**src/rtl/tomasulo_pkg.sv**
```systemverilog
// Shared Tomasulo core constants: ROB geometry, rename tags and opcode encodings.
package tomasulo_pkg;

  localparam int unsigned ROB_DEPTH = 8;
  localparam int unsigned IDX_W     = 3;
  localparam int unsigned DATA_W    = 16;
  localparam int unsigned REG_W     = 4;
  localparam int unsigned FUNC_W    = 4;
  localparam int unsigned TAG_W     = IDX_W + 1;

  // Rename tag meaning "the value lives in the register bank".
  localparam logic [TAG_W-1:0] TAG_NONE = 4'd8;

  // Opcodes shared by issue, reservation stations and the ROB.
  typedef enum logic [FUNC_W-1:0] {
    FUNC_ADD  = 4'd0,
    FUNC_SUB  = 4'd1,
    FUNC_AND  = 4'd2,
    FUNC_OR   = 4'd3,
    FUNC_XOR  = 4'd4,
    FUNC_SLL  = 4'd5,
    FUNC_SRL  = 4'd6,
    FUNC_MUL  = 4'd7,
    FUNC_LOAD = 4'd8,
    FUNC_NOP  = 4'd15
  } func_e;

  // Retire payload as seen by the register-bank owner.
  typedef struct packed {
    logic [IDX_W-1:0]  idx;
    logic [REG_W-1:0]  rd;
    logic [FUNC_W-1:0] func;
    logic [DATA_W-1:0] data;
  } rob_ret_t;

endpackage

```
**src/rtl/rob_retire.sv**
```systemverilog
// Reorder buffer: tail allocation from issue, CDB completion, in-order retire from head.
module rob_retire #(
  parameter int unsigned DEPTH  = tomasulo_pkg::ROB_DEPTH,
  parameter int unsigned IDX_W  = tomasulo_pkg::IDX_W,
  parameter int unsigned DATA_W = tomasulo_pkg::DATA_W,
  parameter int unsigned REG_W  = tomasulo_pkg::REG_W,
  parameter int unsigned FUNC_W = tomasulo_pkg::FUNC_W
) (
  input  logic              clk1,
  input  logic              rst_n,
  input  logic              alloc_valid,
  input  logic [FUNC_W-1:0] alloc_func,
  input  logic [REG_W-1:0]  alloc_rd,
  output logic              alloc_ready,
  output logic [IDX_W-1:0]  alloc_idx,
  input  logic              cdb_valid,
  input  logic [IDX_W-1:0]  cdb_idx,
  input  logic [DATA_W-1:0] cdb_data,
  input  logic              flush,
  output logic              ret_valid,
  output logic [IDX_W-1:0]  ret_idx,
  output logic [REG_W-1:0]  ret_rd,
  output logic [FUNC_W-1:0] ret_func,
  output logic [DATA_W-1:0] ret_data,
  output logic              cdb_err,
  output logic [IDX_W:0]    count,
  output logic              full,
  output logic              empty
);

  localparam int unsigned CNT_W = IDX_W + 1;

  // Per-field entry storage.
  logic [DEPTH-1:0]  valid_q, valid_d;
  logic [DEPTH-1:0]  done_q,  done_d;
  logic [FUNC_W-1:0] func_q [DEPTH];
  logic [REG_W-1:0]  rd_q   [DEPTH];
  logic [DATA_W-1:0] data_q [DEPTH];

  logic [IDX_W-1:0]  head_q,  head_d;
  logic [IDX_W-1:0]  tail_q,  tail_d;
  logic [CNT_W-1:0]  count_q, count_d;
  logic              full_q,  empty_q;

  logic              ret_valid_q;
  logic [IDX_W-1:0]  ret_idx_q;
  logic [REG_W-1:0]  ret_rd_q;
  logic [FUNC_W-1:0] ret_func_q;
  logic [DATA_W-1:0] ret_data_q;
  logic              cdb_err_q;

  logic              accept_c;
  logic              retire_c;
  logic              cdb_ok_c;
  logic              cdb_bad_c;

  // Handshake decode. A CDB aimed at the tail being allocated sees valid=0 there
  // (tail is never valid unless full), so allocate wins and the CDB reports an error.
  always_comb begin
    accept_c  = alloc_valid && !full_q && !flush;
    retire_c  = !flush && valid_q[head_q] && done_q[head_q];
    cdb_ok_c  = !flush && cdb_valid && valid_q[cdb_idx] && !done_q[cdb_idx];
    cdb_bad_c = !flush && cdb_valid && !(valid_q[cdb_idx] && !done_q[cdb_idx]);
  end

  // Next-state for pointers, occupancy and per-entry valid/done bits.
  always_comb begin
    head_d  = head_q;
    tail_d  = tail_q;
    count_d = count_q;
    valid_d = valid_q;
    done_d  = done_q;
    if (flush) begin
      head_d  = '0;
      tail_d  = '0;
      count_d = '0;
      valid_d = '0;
      done_d  = '0;
    end else begin
      if (accept_c) tail_d = tail_q + IDX_W'(1);
      if (retire_c) head_d = head_q + IDX_W'(1);
      count_d = count_q + CNT_W'(accept_c) - CNT_W'(retire_c);
      for (int unsigned i = 0; i < DEPTH; i++) begin
        if (accept_c && (tail_q == IDX_W'(i))) begin
          valid_d[i] = 1'b1;
          done_d[i]  = 1'b0;
        end else if (retire_c && (head_q == IDX_W'(i))) begin
          valid_d[i] = 1'b0;
          done_d[i]  = 1'b0;
        end else if (cdb_ok_c && (cdb_idx == IDX_W'(i))) begin
          done_d[i]  = 1'b1;
        end
      end
    end
  end

  // Control state and registered retire/error outputs.
  always_ff @(posedge clk1 or negedge rst_n) begin
    if (!rst_n) begin
      head_q      <= '0;
      tail_q      <= '0;
      count_q     <= '0;
      valid_q     <= '0;
      done_q      <= '0;
      full_q      <= 1'b0;
      empty_q     <= 1'b1;
      ret_valid_q <= 1'b0;
      ret_idx_q   <= '0;
      ret_rd_q    <= '0;
      ret_func_q  <= '0;
      ret_data_q  <= '0;
      cdb_err_q   <= 1'b0;
    end else begin
      head_q      <= head_d;
      tail_q      <= tail_d;
      count_q     <= count_d;
      valid_q     <= valid_d;
      done_q      <= done_d;
      full_q      <= (count_d == CNT_W'(DEPTH));
      empty_q     <= (count_d == '0);
      ret_valid_q <= retire_c;
      cdb_err_q   <= cdb_bad_c;
      if (retire_c) begin
        ret_idx_q  <= head_q;
        ret_rd_q   <= rd_q[head_q];
        ret_func_q <= func_q[head_q];
        ret_data_q <= data_q[head_q];
      end
    end
  end

  // Entry payload; qualified by the valid/done bits so it needs no reset.
  always_ff @(posedge clk1) begin
    if (accept_c) begin
      func_q[tail_q] <= alloc_func;
      rd_q[tail_q]   <= alloc_rd;
    end
    if (cdb_ok_c) data_q[cdb_idx] <= cdb_data;
  end

  assign alloc_ready = !full_q;
  assign alloc_idx   = tail_q;
  assign ret_valid   = ret_valid_q;
  assign ret_idx     = ret_idx_q;
  assign ret_rd      = ret_rd_q;
  assign ret_func    = ret_func_q;
  assign ret_data    = ret_data_q;
  assign cdb_err     = cdb_err_q;
  assign count       = count_q;
  assign full        = full_q;
  assign empty       = empty_q;

endmodule

```
**config.mk**
```make
export PLATFORM = asap7
export DESIGN_NAME = rob_retire
export DESIGN_NICKNAME = d
export VERILOG_FILES = /design/src/rtl/tomasulo_pkg.sv /design/src/rtl/rob_retire.sv
export SDC_FILE = /design/constraint.sdc
export NUM_CORES = 1
export LEC_CHECK = 0
export ABC_AREA = 1
export BUFFER_PORTS_ARGS = -buffer_cell BUFx2_ASAP7_75t_R
export CORE_UTILIZATION = 37
export CORNER = TC
export CTS_CLUSTER_SIZE = 25
export DETAILED_ROUTE_END_ITERATION = 6
export MAX_ROUTING_LAYER = M5
export SLEW_MARGIN = 0
export SYNTH_ARGS = -nofsm -noshare
export SYNTH_HDL_FRONTEND = slang
export SYNTH_SLANG_ARGS = --single-unit
```
**constraint.sdc**
```tcl
# times in ps, capacitances in fF
create_clock -name clk1 -period 530 [get_ports clk1]
set_input_delay 26.5 -clock clk1 [delete_from_list [all_inputs] [get_ports clk1]]
set_output_delay 26.5 -clock clk1 [all_outputs]
set_load 1 [all_outputs]
```
==> results, run 1 <==
- In this run the power density over the cells is 6450 nW/um^2.
- TritonCTS built the clock tree.
- For this block, the via count after detailed routing is 11,100.
- The y dimension of the die is 23.6 um.
- The floorplan die width is 23.6 um.
- After layout, the worst path uses 87.4% of the clock period.
- Summed over all cells, the static leakage comes to 0.170 uW.
- The min-delay analysis places its worst path in the category primary input to flop.
- The minimum setup slack among reg-to-reg paths is 67 ps.
- The residual antenna-violating net count after detailed routing is 0.
- The total clock buffers created by CTS is 16.
- The worst-case headroom to the max-slew limit is 40.5%.
- Global routing used 9.80% of the available tracks across all layers.
- The maximum number of pins on one net before global-route repair is 38.
- The clock slew at the register clock pins of the worst setup and hold paths is 17 ps.
- In the layout the commonest cells are INVx1, DFFHQNx1, NAND2x1, OAI21x1, AO21x1.
- At the pin with the least slew margin, the transition time is 190 ps.
- The achievable frequency is 2.16 GHz.
- The synthesized flop and latch total is 249.
- Sequential elements use 45.0% of the synthesized area.
- For this run, the number of Yosys warnings is 1.
- For this run, design rule violations remaining after detail routing come to 0.
- The count of final max-slew check failures came to 0.
- The placeable core region is 460 um^2.
- The gate count of the mapped netlist is 1,328.
- The boundary pin count is 71.
- Once layout is complete, the cells apart from fillers number 1,622.
- The total routed wire length on the M2 layer is 1.48 mm.
- Counting cells, the worst reg-to-reg path comes to 13.
- The initial core utilization is 37.5%.
- The maximum vdd ir drop is 3840 uV.
- The nature of the critical path startpoint is a flop.
- In this run the number of H-tree levels came out at 1.
- The later pin in the worst-skew pair is clocked with a latency of 84 ps.
- The flow ran to the end, and the final reports show no timing, DRC or antenna violations.
- The start point of the worst hold path is cdb_data[0].
- The instance count after placement with tap cells included is 1,556.
- The end point of the most critical hold path is data_q[6][0].
- The category of the worst setup path capture point is a flop.
- The data arrival time of the critical path is 526 ps.
- After detailed routing, the M3 layer carries 1.75 mm of wire.
- The die outline area is 556 um^2.
- The via count of the first global-routing pass is 10,000.
- Counting distinct cell types in the post-synthesis netlist gives 32.
- The maximum count of clock buffers along a single path is 3.
- The clock drives 249 sinks.
- The cell area that synthesis handed to floorplanning was 172 um^2.
- The total M4 wirelength after detailed routing is 186 um.
- Setup repair after global routing left no endpoint under its margin.
- The antenna diode count is 0.
- CTS placed an instance of BUFx8 at the clock tree root.
- At the end of the flow, the number of nets in the layout was 1,487.
- The library cell used most frequently in the layout, excluding fill and tap cells, is INVx1.
- The reported max-cap violation count is 0.
- Subtracting the final worst setup slack from the clock period gives 463 ps.
- Of the cells placed in the final design, the portion with a size suffix greater than 1 is 16.2%.
- STA puts the critical path data required time at 593 ps.
- The congestion estimate from routability-driven global placement came to 0.601.
- After detailed routing, the total wire length is 3.49 mm.
- The total half-perimeter wirelength after legalization and detailed placement is 2.28 mm.
- The count of buffers added on input and output ports is 70.
- The post-route clock skew is 6.79 ps.
- The final routed wire length divided by cell count is 2.15 um.
- The final number of hold-violating endpoints is 0.
- The first global-routing pass estimated 5.44 mm of wire.
- The path type of the worst setup path is flop to flop.
- The first detailed-routing pass took 3 iterations.
- After synthesis, the mean cell area works out to 0.130 um^2.
- The synthesis-to-layout area growth is 10.4%.
- The cell depth of the worst hold path is 3.
- The capturing point of the worst reg2reg path is empty.
- The largest fanout of any net on the critical path is 12.
- The iteration-0 DRC count of the detailed router is 208.
- The startpoint identified for the worst register-to-register timing path is head_q[0].
- After floorplanning, the core was divided into 79 placement rows.
- The setup violation total in the final timing report is 0.
- The ratio of routed vias to standard cells is 6.82.
- Global routing finished with a remaining overflow of 0.
- Setup total negative slack on the finished layout was measured at 0 ps.
-- critical path: stages (launching register included) --
cell         delay (ps)
DFFASRHQNx1         106
INVx3                43
NAND2x1              22
NAND2x1              16
NAND2x1              15
NAND2x1              11
NAND2x1              29
NAND3x1              21
AOI21x1              36
FAx1                 64
NOR2x1               25
NOR2x1               17
OAI21x1              17
AOI21x1              16
-- how the worst max path moves through the flow --
| stage | start | end | cells after the start |
|---|---|---|---|
| after floorplan | head_q[0] | empty | 13 |
| after global placement | head_q[0] | empty | 13 |
| after CTS | head_q[0] | empty | 13 |
| after global routing | head_q[0] | empty | 13 |
| final | head_q[0] | empty | 13 |
| after detailed placement | head_q[0] | empty | 13 |
-- cells by family (layout without fill, tap and decap cells) --
logic type,after synthesis,count (layout),synth area share (%)
xor+xnor,1,1,0.0931
fa+ha+maj,1,1,0.118
other cells,1,57,0.0254
simple gates,311,311,15.9
compound gates,434,434,28.5
buf+inv,331,411,10.4
flops,249,249,45.0
-- metal layers --
| metal | GRT usage [%] | part of all wire (%) | vias to the layer above |
|---|---|---|---|
| M7 | - | 0 | - |
| M2 | 18.3 | 42 | 6191 |
| M3 | 15.8 | 50 | 368 |
| M6 | - | 0 | 0 |
| M5 | 1.15 | 2.1 | 0 |
| M1 | - | - | 4450 |
| M4 | 1.14 | 5.3 | 55 |
-- per-stage QoR --
| step | cell area (um^2) | utilization, % | total power (uW) | setup WS (ps) | hold slack, ps |
|---|---|---|---|---|---|
| after floorplan | 175 | - | 743 | 135 | -0.168 |
| after global placement | 180 | 39.2 | 769 | 74.7 | 52.4 |
| after detailed placement | 180 | 39.2 | 770 | 66.8 | 52.5 |
| after CTS | 190 | 41.4 | 1240 | 67.3 | 0.0608 |
| after global routing | 190 | 41.4 | 1260 | 45.6 | 1.32 |
| final | 190 | 41.4 | 1230 | 66.6 | 0.589 |
-- cell usage after synthesis --
cell type,number,area [um^2]
TIEHIx1,1,0.0437
OA21x2,39,3.98
AND2x2,10,0.875
NOR2x1,97,8.49
AOI21x1,28,3.27
AO31x2,1,0.233
AO21x1,111,9.71
FAx1,1,0.204
NAND3x1,1,0.160
AO221x1,20,2.92
NAND2x2,1,0.146
OAI21x1,147,17.1
OR2x2,1,0.0875
DFFASRHQNx1,57,21.6
AOI211x1,1,0.175
AND3x1,19,1.66
OA211x2,8,0.933
INVx2,2,0.117
DFFHQNx1,192,56.0
INVx3,1,0.0729
NAND2x1,169,14.8
OA22x2,13,1.90
BUFx2,51,3.72
BUFx6f,11,1.60
BUFx3,18,1.57
INVx1,248,10.8
OAI22x1,8,1.17
AO32x1,1,0.117
OR3x1,13,1.14
XOR2x2,1,0.160
AOI22x1,2,0.292
AO22x1,55,7.22
-- sequential cells by signal (all words and copies together) (netlist names) --
register,flops
cdb_err,1
ret_valid,1
ret_rd,4
ret_data,16
ret_func,4
func_q,32
ret_idx,3
valid_q,8
empty,1
data_q,128
done_q,8
head_q,3
count,4
alloc_idx,3
rd_q,32
full,1
-- final cells by class --
cell class	instances	area [um^2]
Multi-Input combinational cell	747	76.7
Clock buffer	24	6.47
Sequential cell	249	77.6
Timing Repair Buffer	132	10.3
Tap cell	158	4.61
Inverter	251	11.0
Clock inverter	4	0.904
Fill cell	2278	269
Tie cell	57	2.49
-- report_power, final --
part           leakage (uW)  total (uW)  switching, uW  internal (uW)
clock                0.0106         469            209            261
sequential           0.0518         611           23.1            588
combinational         0.107         146           71.8           74.5
total                 0.170        1230            304            923
-- repair_timing --
item                      CTS  global route
setup buffers               0             0
hold endpoints to repair  187             0
hold buffers               38             0
gates resized for setup     0             0
Power figures use the tool's default switching activity.
==> run 2: changes to the inputs <==
--- a/config.mk
+++ b/config.mk
@@ -12,6 +12,7 @@
 export CTS_CLUSTER_SIZE = 25
 export DETAILED_ROUTE_END_ITERATION = 6
 export MAX_ROUTING_LAYER = M5
+export PLACE_DENSITY = 0.57
 export SLEW_MARGIN = 0
 export SYNTH_ARGS = -nofsm -noshare
 export SYNTH_HDL_FRONTEND = slang
==> results, run 2 (synthesis results as in run 1) <==
- The master of the slowest instance on the critical path is DFFASRHQNx1.
- The root buffer cell chosen for the clock tree is BUFx8.
- The count of cells resized by post-cts repair is 0.
- The final standard cell area without fillers is 189 um^2.
- Leaving out fill and tap cells, the most frequent cell in the layout is INVx1.
- The register with the most flip-flops in the layout has 128 of them.
- The later pin in the worst-skew pair is clocked with a latency of 86 ps.
- Detailed routing inserted a total of 11,100 vias.
- The post-route clock skew is 8.27 ps.
- Timing would allow up to 2.20 GHz.
- The number of rows in the core area is 79.
- The total congestion overflow is 0.
- The path type of the worst setup path is flop to flop.
- The analysis attributes to cell leakage a power of 0.169 uW.
- The total global-route track usage is 10.1%.
- The TritonCTS clock tree is done.
- The register containing the most flip-flops in the final layout is data_q.
- The filler-free cell count of the finished design is 1,625.
- The clock slew at the register clock pins of the worst setup and hold paths is 17 ps.
- The placer congestion estimate is 0.591.
- The iteration-0 DRC count of the detailed router is 203.
- Clock tree synthesis inserted a total of 16 buffers.
- The pin slew with the least headroom to its limit is 200 ps.
- The via count of the first global-routing pass was 10,400.
- The data arrival time of the critical path is 519 ps.
- The count of final max-slew check failures is 0.
- Counting along the longest clock path gives a buffer depth of 3.
- The largest incremental delay on the critical path is 93 ps.
- The largest registers in the layout are data_q: 128 flops, func_q: 32 flops, rd_q: 32 flops.
- Total power for the finished layout comes to 1210 uW.
- The worst setup path is launched from a flop.
- The final routed wirelength across all metal layers is 3.54 mm.
- The first-pass GRT wire length is 5.59 mm.
- The y dimension of the die is 23.6 um.
- The initial core utilization is 37.5%.
- The first TritonRoute pass finished after 3 iterations.
- Setup violations remaining at the end of the flow were counted as 0.
- The die outline area is 556 um^2.
- The final critical-path required period is 454 ps.
- The total DRC errors in the routed layout is 0.
- The part of the cycle the worst path needs is 85.7%.
- The boundary pin count is 71.
- During placement, the flow inserted port buffers numbering 70.
- Measured along the x axis, the die boundary spans 23.6 um.
- IR analysis of the VDD net gives a maximum drop of 3490 uV.
- The synthesis-to-layout area growth is 9.93%.
- The post-place instance area is 180 um^2.
- In the final routing, the length of wire on M2 measures 1.54 mm.
- After detailed routing, the M4 layer carries 164 um of wire.
- Of the cells placed in the final design, the portion with a size suffix greater than 1 is 16.4%.
- The critical path's top delay family is simple AND/OR/NAND/NOR gates.
- Using the TritonRoute via totals, the vias-per-cell ratio works out to 6.83.
- Counting every sink on the clock net gives 249.
- Summed over all nets, wire length on M3 after detailed routing comes to 1.77 mm.
- Along the worst path, the maximum fanout reaches 14.
- The residual antenna-violating net count after detailed routing is 0.
- The total number of H-tree levels is 1.
- The maximum number of pins on one net before global-route repair is 58.
- The worst path required time is 595 ps.
- Max-cap violations in this run came to 0.
- The post-CTS setup buffer count is 0.
- The final routed wire length divided by cell count is 2.18 um.
- The final design utilization is 41.2%.
- The final number of hold-violating endpoints is 0.
- After detailed placement, the design holds a cell count of 1,557.
- The worst setup path is captured at a flop.
- Power spread over the standard cell area amounts to 6370 nW/um^2.
- The antenna diode count is 0.
- Traced cell by cell, the critical path runs through BUFx6f -> NAND2x1 -> AOI21x1 -> INVx1 -> NAND2x1 -> NAND2x1 -> NAND3x1 -> AOI21x1 -> FAx1 -> NOR2x1 -> NOR2x1 -> OAI21x1 -> AOI21x1.
- The run finished with clean final reports.
- Setup repair after global routing left no endpoint under its margin.
- The library cells used most frequently in the layout, excluding fill and tap cells, are INVx1, DFFHQNx1, NAND2x1, OAI21x1, BUFx2.
- The hold buffer count at cts is 40.
- The total negative setup slack is 0 ps.
- The worst hold path belongs to the class primary input to flop.
- The total number of nets in the final design is 1,490.
- Together, buffers and inverters on the worst path number 2.
- The HPWL after detailed placement is 2.34 mm.
- The placeable core region is 460 um^2.
- The worst-case headroom to the max-slew limit is 37.6%.
[run 2: cell count changes in the layout (fill, tap and decap cells not counted), sizes merged]
cell     change
INV          +3
BUF          +2
CKINVDC      -2
[run 2: metrics by stage]
| stage | hold slack [ps] | setup slack (ps) |
|---|---|---|
| finish | 2.07 | 75.9 |
| CTS | 1.08 | 77.6 |
| floorplan | -0.168 | 135 |
| global placement | 56.7 | 80.2 |
| detailed placement | 57.7 | 76.4 |
| global route | 0.683 | 55.8 |
[run 2: worst register-to-register path, delay by kind of cell (launching register included)]
family                     cells  stage delay (ps)
AOI/OAI and AO/OA              4               86
adders and majority gates      1               65
buffers and inverters          2               61
DFF                            1               93
and+or+nand+nor                6              130
[run 2: final cells by class]
| cell class | count | area (um^2) |
|---|---|---|
| Clock buffer | 23 | 6.09 |
| Fill cell | 2266 | 270 |
| Sequential cell | 249 | 77.6 |
| Timing Repair Buffer | 135 | 10.4 |
| Tap cell | 158 | 4.61 |
| Inverter | 251 | 11.0 |
| Tie cell | 57 | 2.49 |
| Clock inverter | 5 | 0.423 |
| Multi-Input combinational cell | 747 | 76.7 |
[run 2: routing by layer]
layer  GRT usage, %  vias up  share of wire [%]
M7                -        -                  0
M4             1.17       61                4.6
M1                -     4456                  -
M3             16.2      366                 50
M2             18.8     6217                 43
M5             1.19        0                2.1
M6                -        0                  0
[run 2: worst paths after layout]
check                            start  slack, ps            to  cells after the start
hold reg to reg             valid_q[4]         56    valid_q[4]                      1
max in group asynchronous        rst_n        433         empty                      4
setup reg to reg             head_q[0]         76         empty                     13
hold / removal             cdb_data[8]          2  data_q[2][8]                      3
setup / recovery             head_q[0]         76         empty                     13
min in group asynchronous        rst_n         17      count[3]                      4
[run 2: where the power goes]
part | total (uW) | internal (uW) | switching (uW) | leakage, uW
clock | 448 | 245 | 203 | 0.00990
sequential | 611 | 588 | 23.4 | 0.0518
combinational | 147 | 74.7 | 72.1 | 0.107
==> run 3: changes to the inputs <==
--- a/config.mk
+++ b/config.mk
@@ -6,7 +6,7 @@
 export NUM_CORES = 1
 export LEC_CHECK = 0
 export ABC_AREA = 1
-export BUFFER_PORTS_ARGS = -buffer_cell BUFx2_ASAP7_75t_R
+export BUFFER_PORTS_ARGS = -buffer_cell BUFx4_ASAP7_75t_R
 export CORE_UTILIZATION = 37
 export CORNER = TC
 export CTS_CLUSTER_SIZE = 25
==> results, run 3 (synthesis results as in run 1) <==
- The total negative setup slack is 0 ps.
- Detailed placement ended at an HPWL of 2.28 mm.
- The first-pass GRT wire length is 5.53 mm.
- The placement-stage worst setup slack is 49.3 ps.
- The smallest clock period supported by the final layout is computed as 482 ps.
- The worst-case IR drop observed on VDD is 4340 uV.
- The worst setup path is captured at a flop.
- The register containing the most flip-flops in the final layout is data_q.
- 0 antenna diodes ended up in the layout.
- The path type of the worst setup path is flop to flop.
- After detailed routing, the M3 layer carries 1.75 mm of wire.
- Cell internal power was estimated by the tool at 909 uW.
- The cell depth of the worst hold path is 3.
- For this run the aggregate overflow at the end of global routing stands at 0.
- In the global route stage, overall resource usage came out at 10.0%.
- In this run the remaining antenna-violating nets after routing total 0.
- In the final layout, the registers with the most flip-flops are data_q: 128 flops, func_q: 32 flops, rd_q: 32 flops.
- For this design the static power due to leakage is 0.173 uW.
- Leaving out fill and tap cells, the most frequent cells in the layout are INVx1, DFFHQNx1, NAND2x1, OAI21x1, AO21x1.
- The total number of nets in the final design is 1,475.
- Clock-pin slew was measured on the worst setup and hold paths at 18 ps.
- In this run, the clock network consumes 36.7% of the power.
- The count of final max-slew check failures was 0.
- The total M4 wirelength after detailed routing is 184 um.
- Row generation in the floorplan step produced 79 rows.
- Power spread over the standard cell area amounts to 6310 nW/um^2.
- The number of search-and-repair iterations in the first detailed-routing pass is 3.
- After detailed routing, the average wire length per cell comes to 2.20 um.
- Along the worst path, the maximum fanout reaches 13.
- Per report_power, the combinational group accounts for 12.5% of the total.
- The flip-flop count of the largest register after layout is 128.
- Counting cells, the worst reg-to-reg path comes to 13.
- The boundary pin count is 71.
- The nature of the critical path startpoint is a flop.
- The leading cell type in the layout, fill and taps excluded is INVx1.
- The pin slew with the least headroom to its limit is 185 ps.
- The floorplan step defined a die boundary enclosing 556 um^2.
- Setup repair after global routing left no endpoint under its margin.
- The placer congestion estimate is 0.583.
- The run finished with clean final reports.
- The placeable core region is 460 um^2.
- The analysis attributes to net switching a power of 294 uW.
- In the routed design, unresolved DRC markers number 0.
- The number of sinks driven by the clock tree is 249.
- The type of the tightest min-delay check is primary input to flop.
- CTS placed an instance of BUFx8 at the clock tree root.
- The clock passes through at most 3 buffers.
- The fraction of final layout cells with drive strength greater than 1 is 15.5%.
- In this run the horizontal extent of the chip is 23.6 um.
- Of the available clock period, the critical path in the final layout requires 90.9%.
- At the worst endpoint, the required time is 594 ps.
- The final number of hold-violating endpoints came to 0.
- Static timing analysis puts the maximum clock frequency at 2.08 GHz.
- The worst path setup slack after routing is 48.4 ps.
- Data on the critical path arrives at its endpoint at 546 ps.
- For the worst-skew pair, the clock arrives at the later sink with an insertion delay of 85 ps.
- The post-route clock skew is 7.39 ps.
- The initial core utilization is 37.5%.
- Setup violations remaining at the end of the flow were counted as 0.
- Compared with the post-synthesis result, the final layout area differs by 10.7%.
- The total number of H-tree levels is 1.
- The post-CTS setup buffer count is 0.
- The final route contains 11,100 vias.
- The share of power burned in registers is 50.8%.
- The via count of the first global-routing pass came to 10,200.
- The minimum setup slack among reg-to-reg paths is 48 ps.
- After detailed routing, the wire length on M2 is 1.54 mm.
- The first routing iteration left 176 violations.
- Wires add up to 3.55 mm.
- The total clock buffers created by CTS is 16.
- TritonCTS built the clock tree.
- The reported max-cap violation count is 0.
- Measured along the y axis, the die boundary spans 23.6 um.
- The worst-case headroom to the max-slew limit is 42.3%.
- In the routed layout, each cell is associated on average with a via count of 6.91.
- Net switching is 24.4% of the power.
- In this run the tool buffered the top-level ports with 70 buffer cells.
- The maximum number of pins on one net before global-route repair is 57.
run 3: changes by cell type in the layout (fill, tap and decap cells not counted), moves of 2 or more:
cell,previous run,this run
BUFx2,112,26
BUFx3,21,18
BUFx4,0,72
BUFx6f,4,6
BUFx8,4,7
run 3: area by class of cell:
| cell class | count | area, um^2 |
|---|---|---|
| timing repair buffer | 120 | 11.6 |
| multi-input combinational | 747 | 76.7 |
| inverter | 251 | 11.0 |
| sequential | 249 | 77.6 |
| tap | 158 | 4.61 |
| clock inverter | 3 | 0.467 |
| tie | 57 | 2.49 |
| clock buffer | 25 | 6.14 |
| fill | 2271 | 269 |
run 3: power by group through the flow:
stage	clock network, uW	logic (uW)	registers, uW
final	441	150	611
after global routing	464	160	612
after CTS	449	152	612
after detailed placement	0	147	628
after global placement	0	146	628
after floorplan	0	118	625
run 3: final timing paths:
kind / startpoint / endpoint
worst max-delay path: head_q[0] / empty
worst min-delay path: cdb_data[2] / data_q[5][2]
worst max register to register: head_q[0] / empty
worst min register to register: valid_q[4] / valid_q[4]
max in group asynchronous: rst_n / ret_func[3]
min in group asynchronous: rst_n / empty
run 3: worst max-delay path: stages, from the launching register on:
cell	delay, ps
DFFASRHQNx1	111
INVx3	47
NAND2x1	25
NAND2x1	17
NAND2x1	15
NAND2x1	13
NAND2x1	29
NAND3x1	21
AOI21x1	36
FAx1	64
NOR2x1	26
NOR2x1	18
OAI21x1	17
AOI21x1	16
run 3: through the flow:
step	util [%]	instances	instance area (um^2)	hold WS (ps)	total power (uW)
CTS	41.5	1610	191	0.474	1210
global placement	39.6	1556	182	57.3	774
detailed placement	39.6	1556	182	57.5	775
global route	41.5	1610	191	1.37	1240
finish	41.5	1610	191	2.23	1200
floorplan	-	1384	175	-0.168	743
run 3: layer usage:
layer | global-route usage [%] | part of all wire [%]
M6 | - | 0
M2 | 18.9 | 43
M3 | 16.0 | 49
M4 | 1.19 | 5.2
M7 | - | 0
M5 | 1.18 | 2.2
run 3: repair_timing:
item,in CTS,in global routing
hold endpoints to repair,131,0
hold buffers,26,0
setup endpoints to repair,0,0
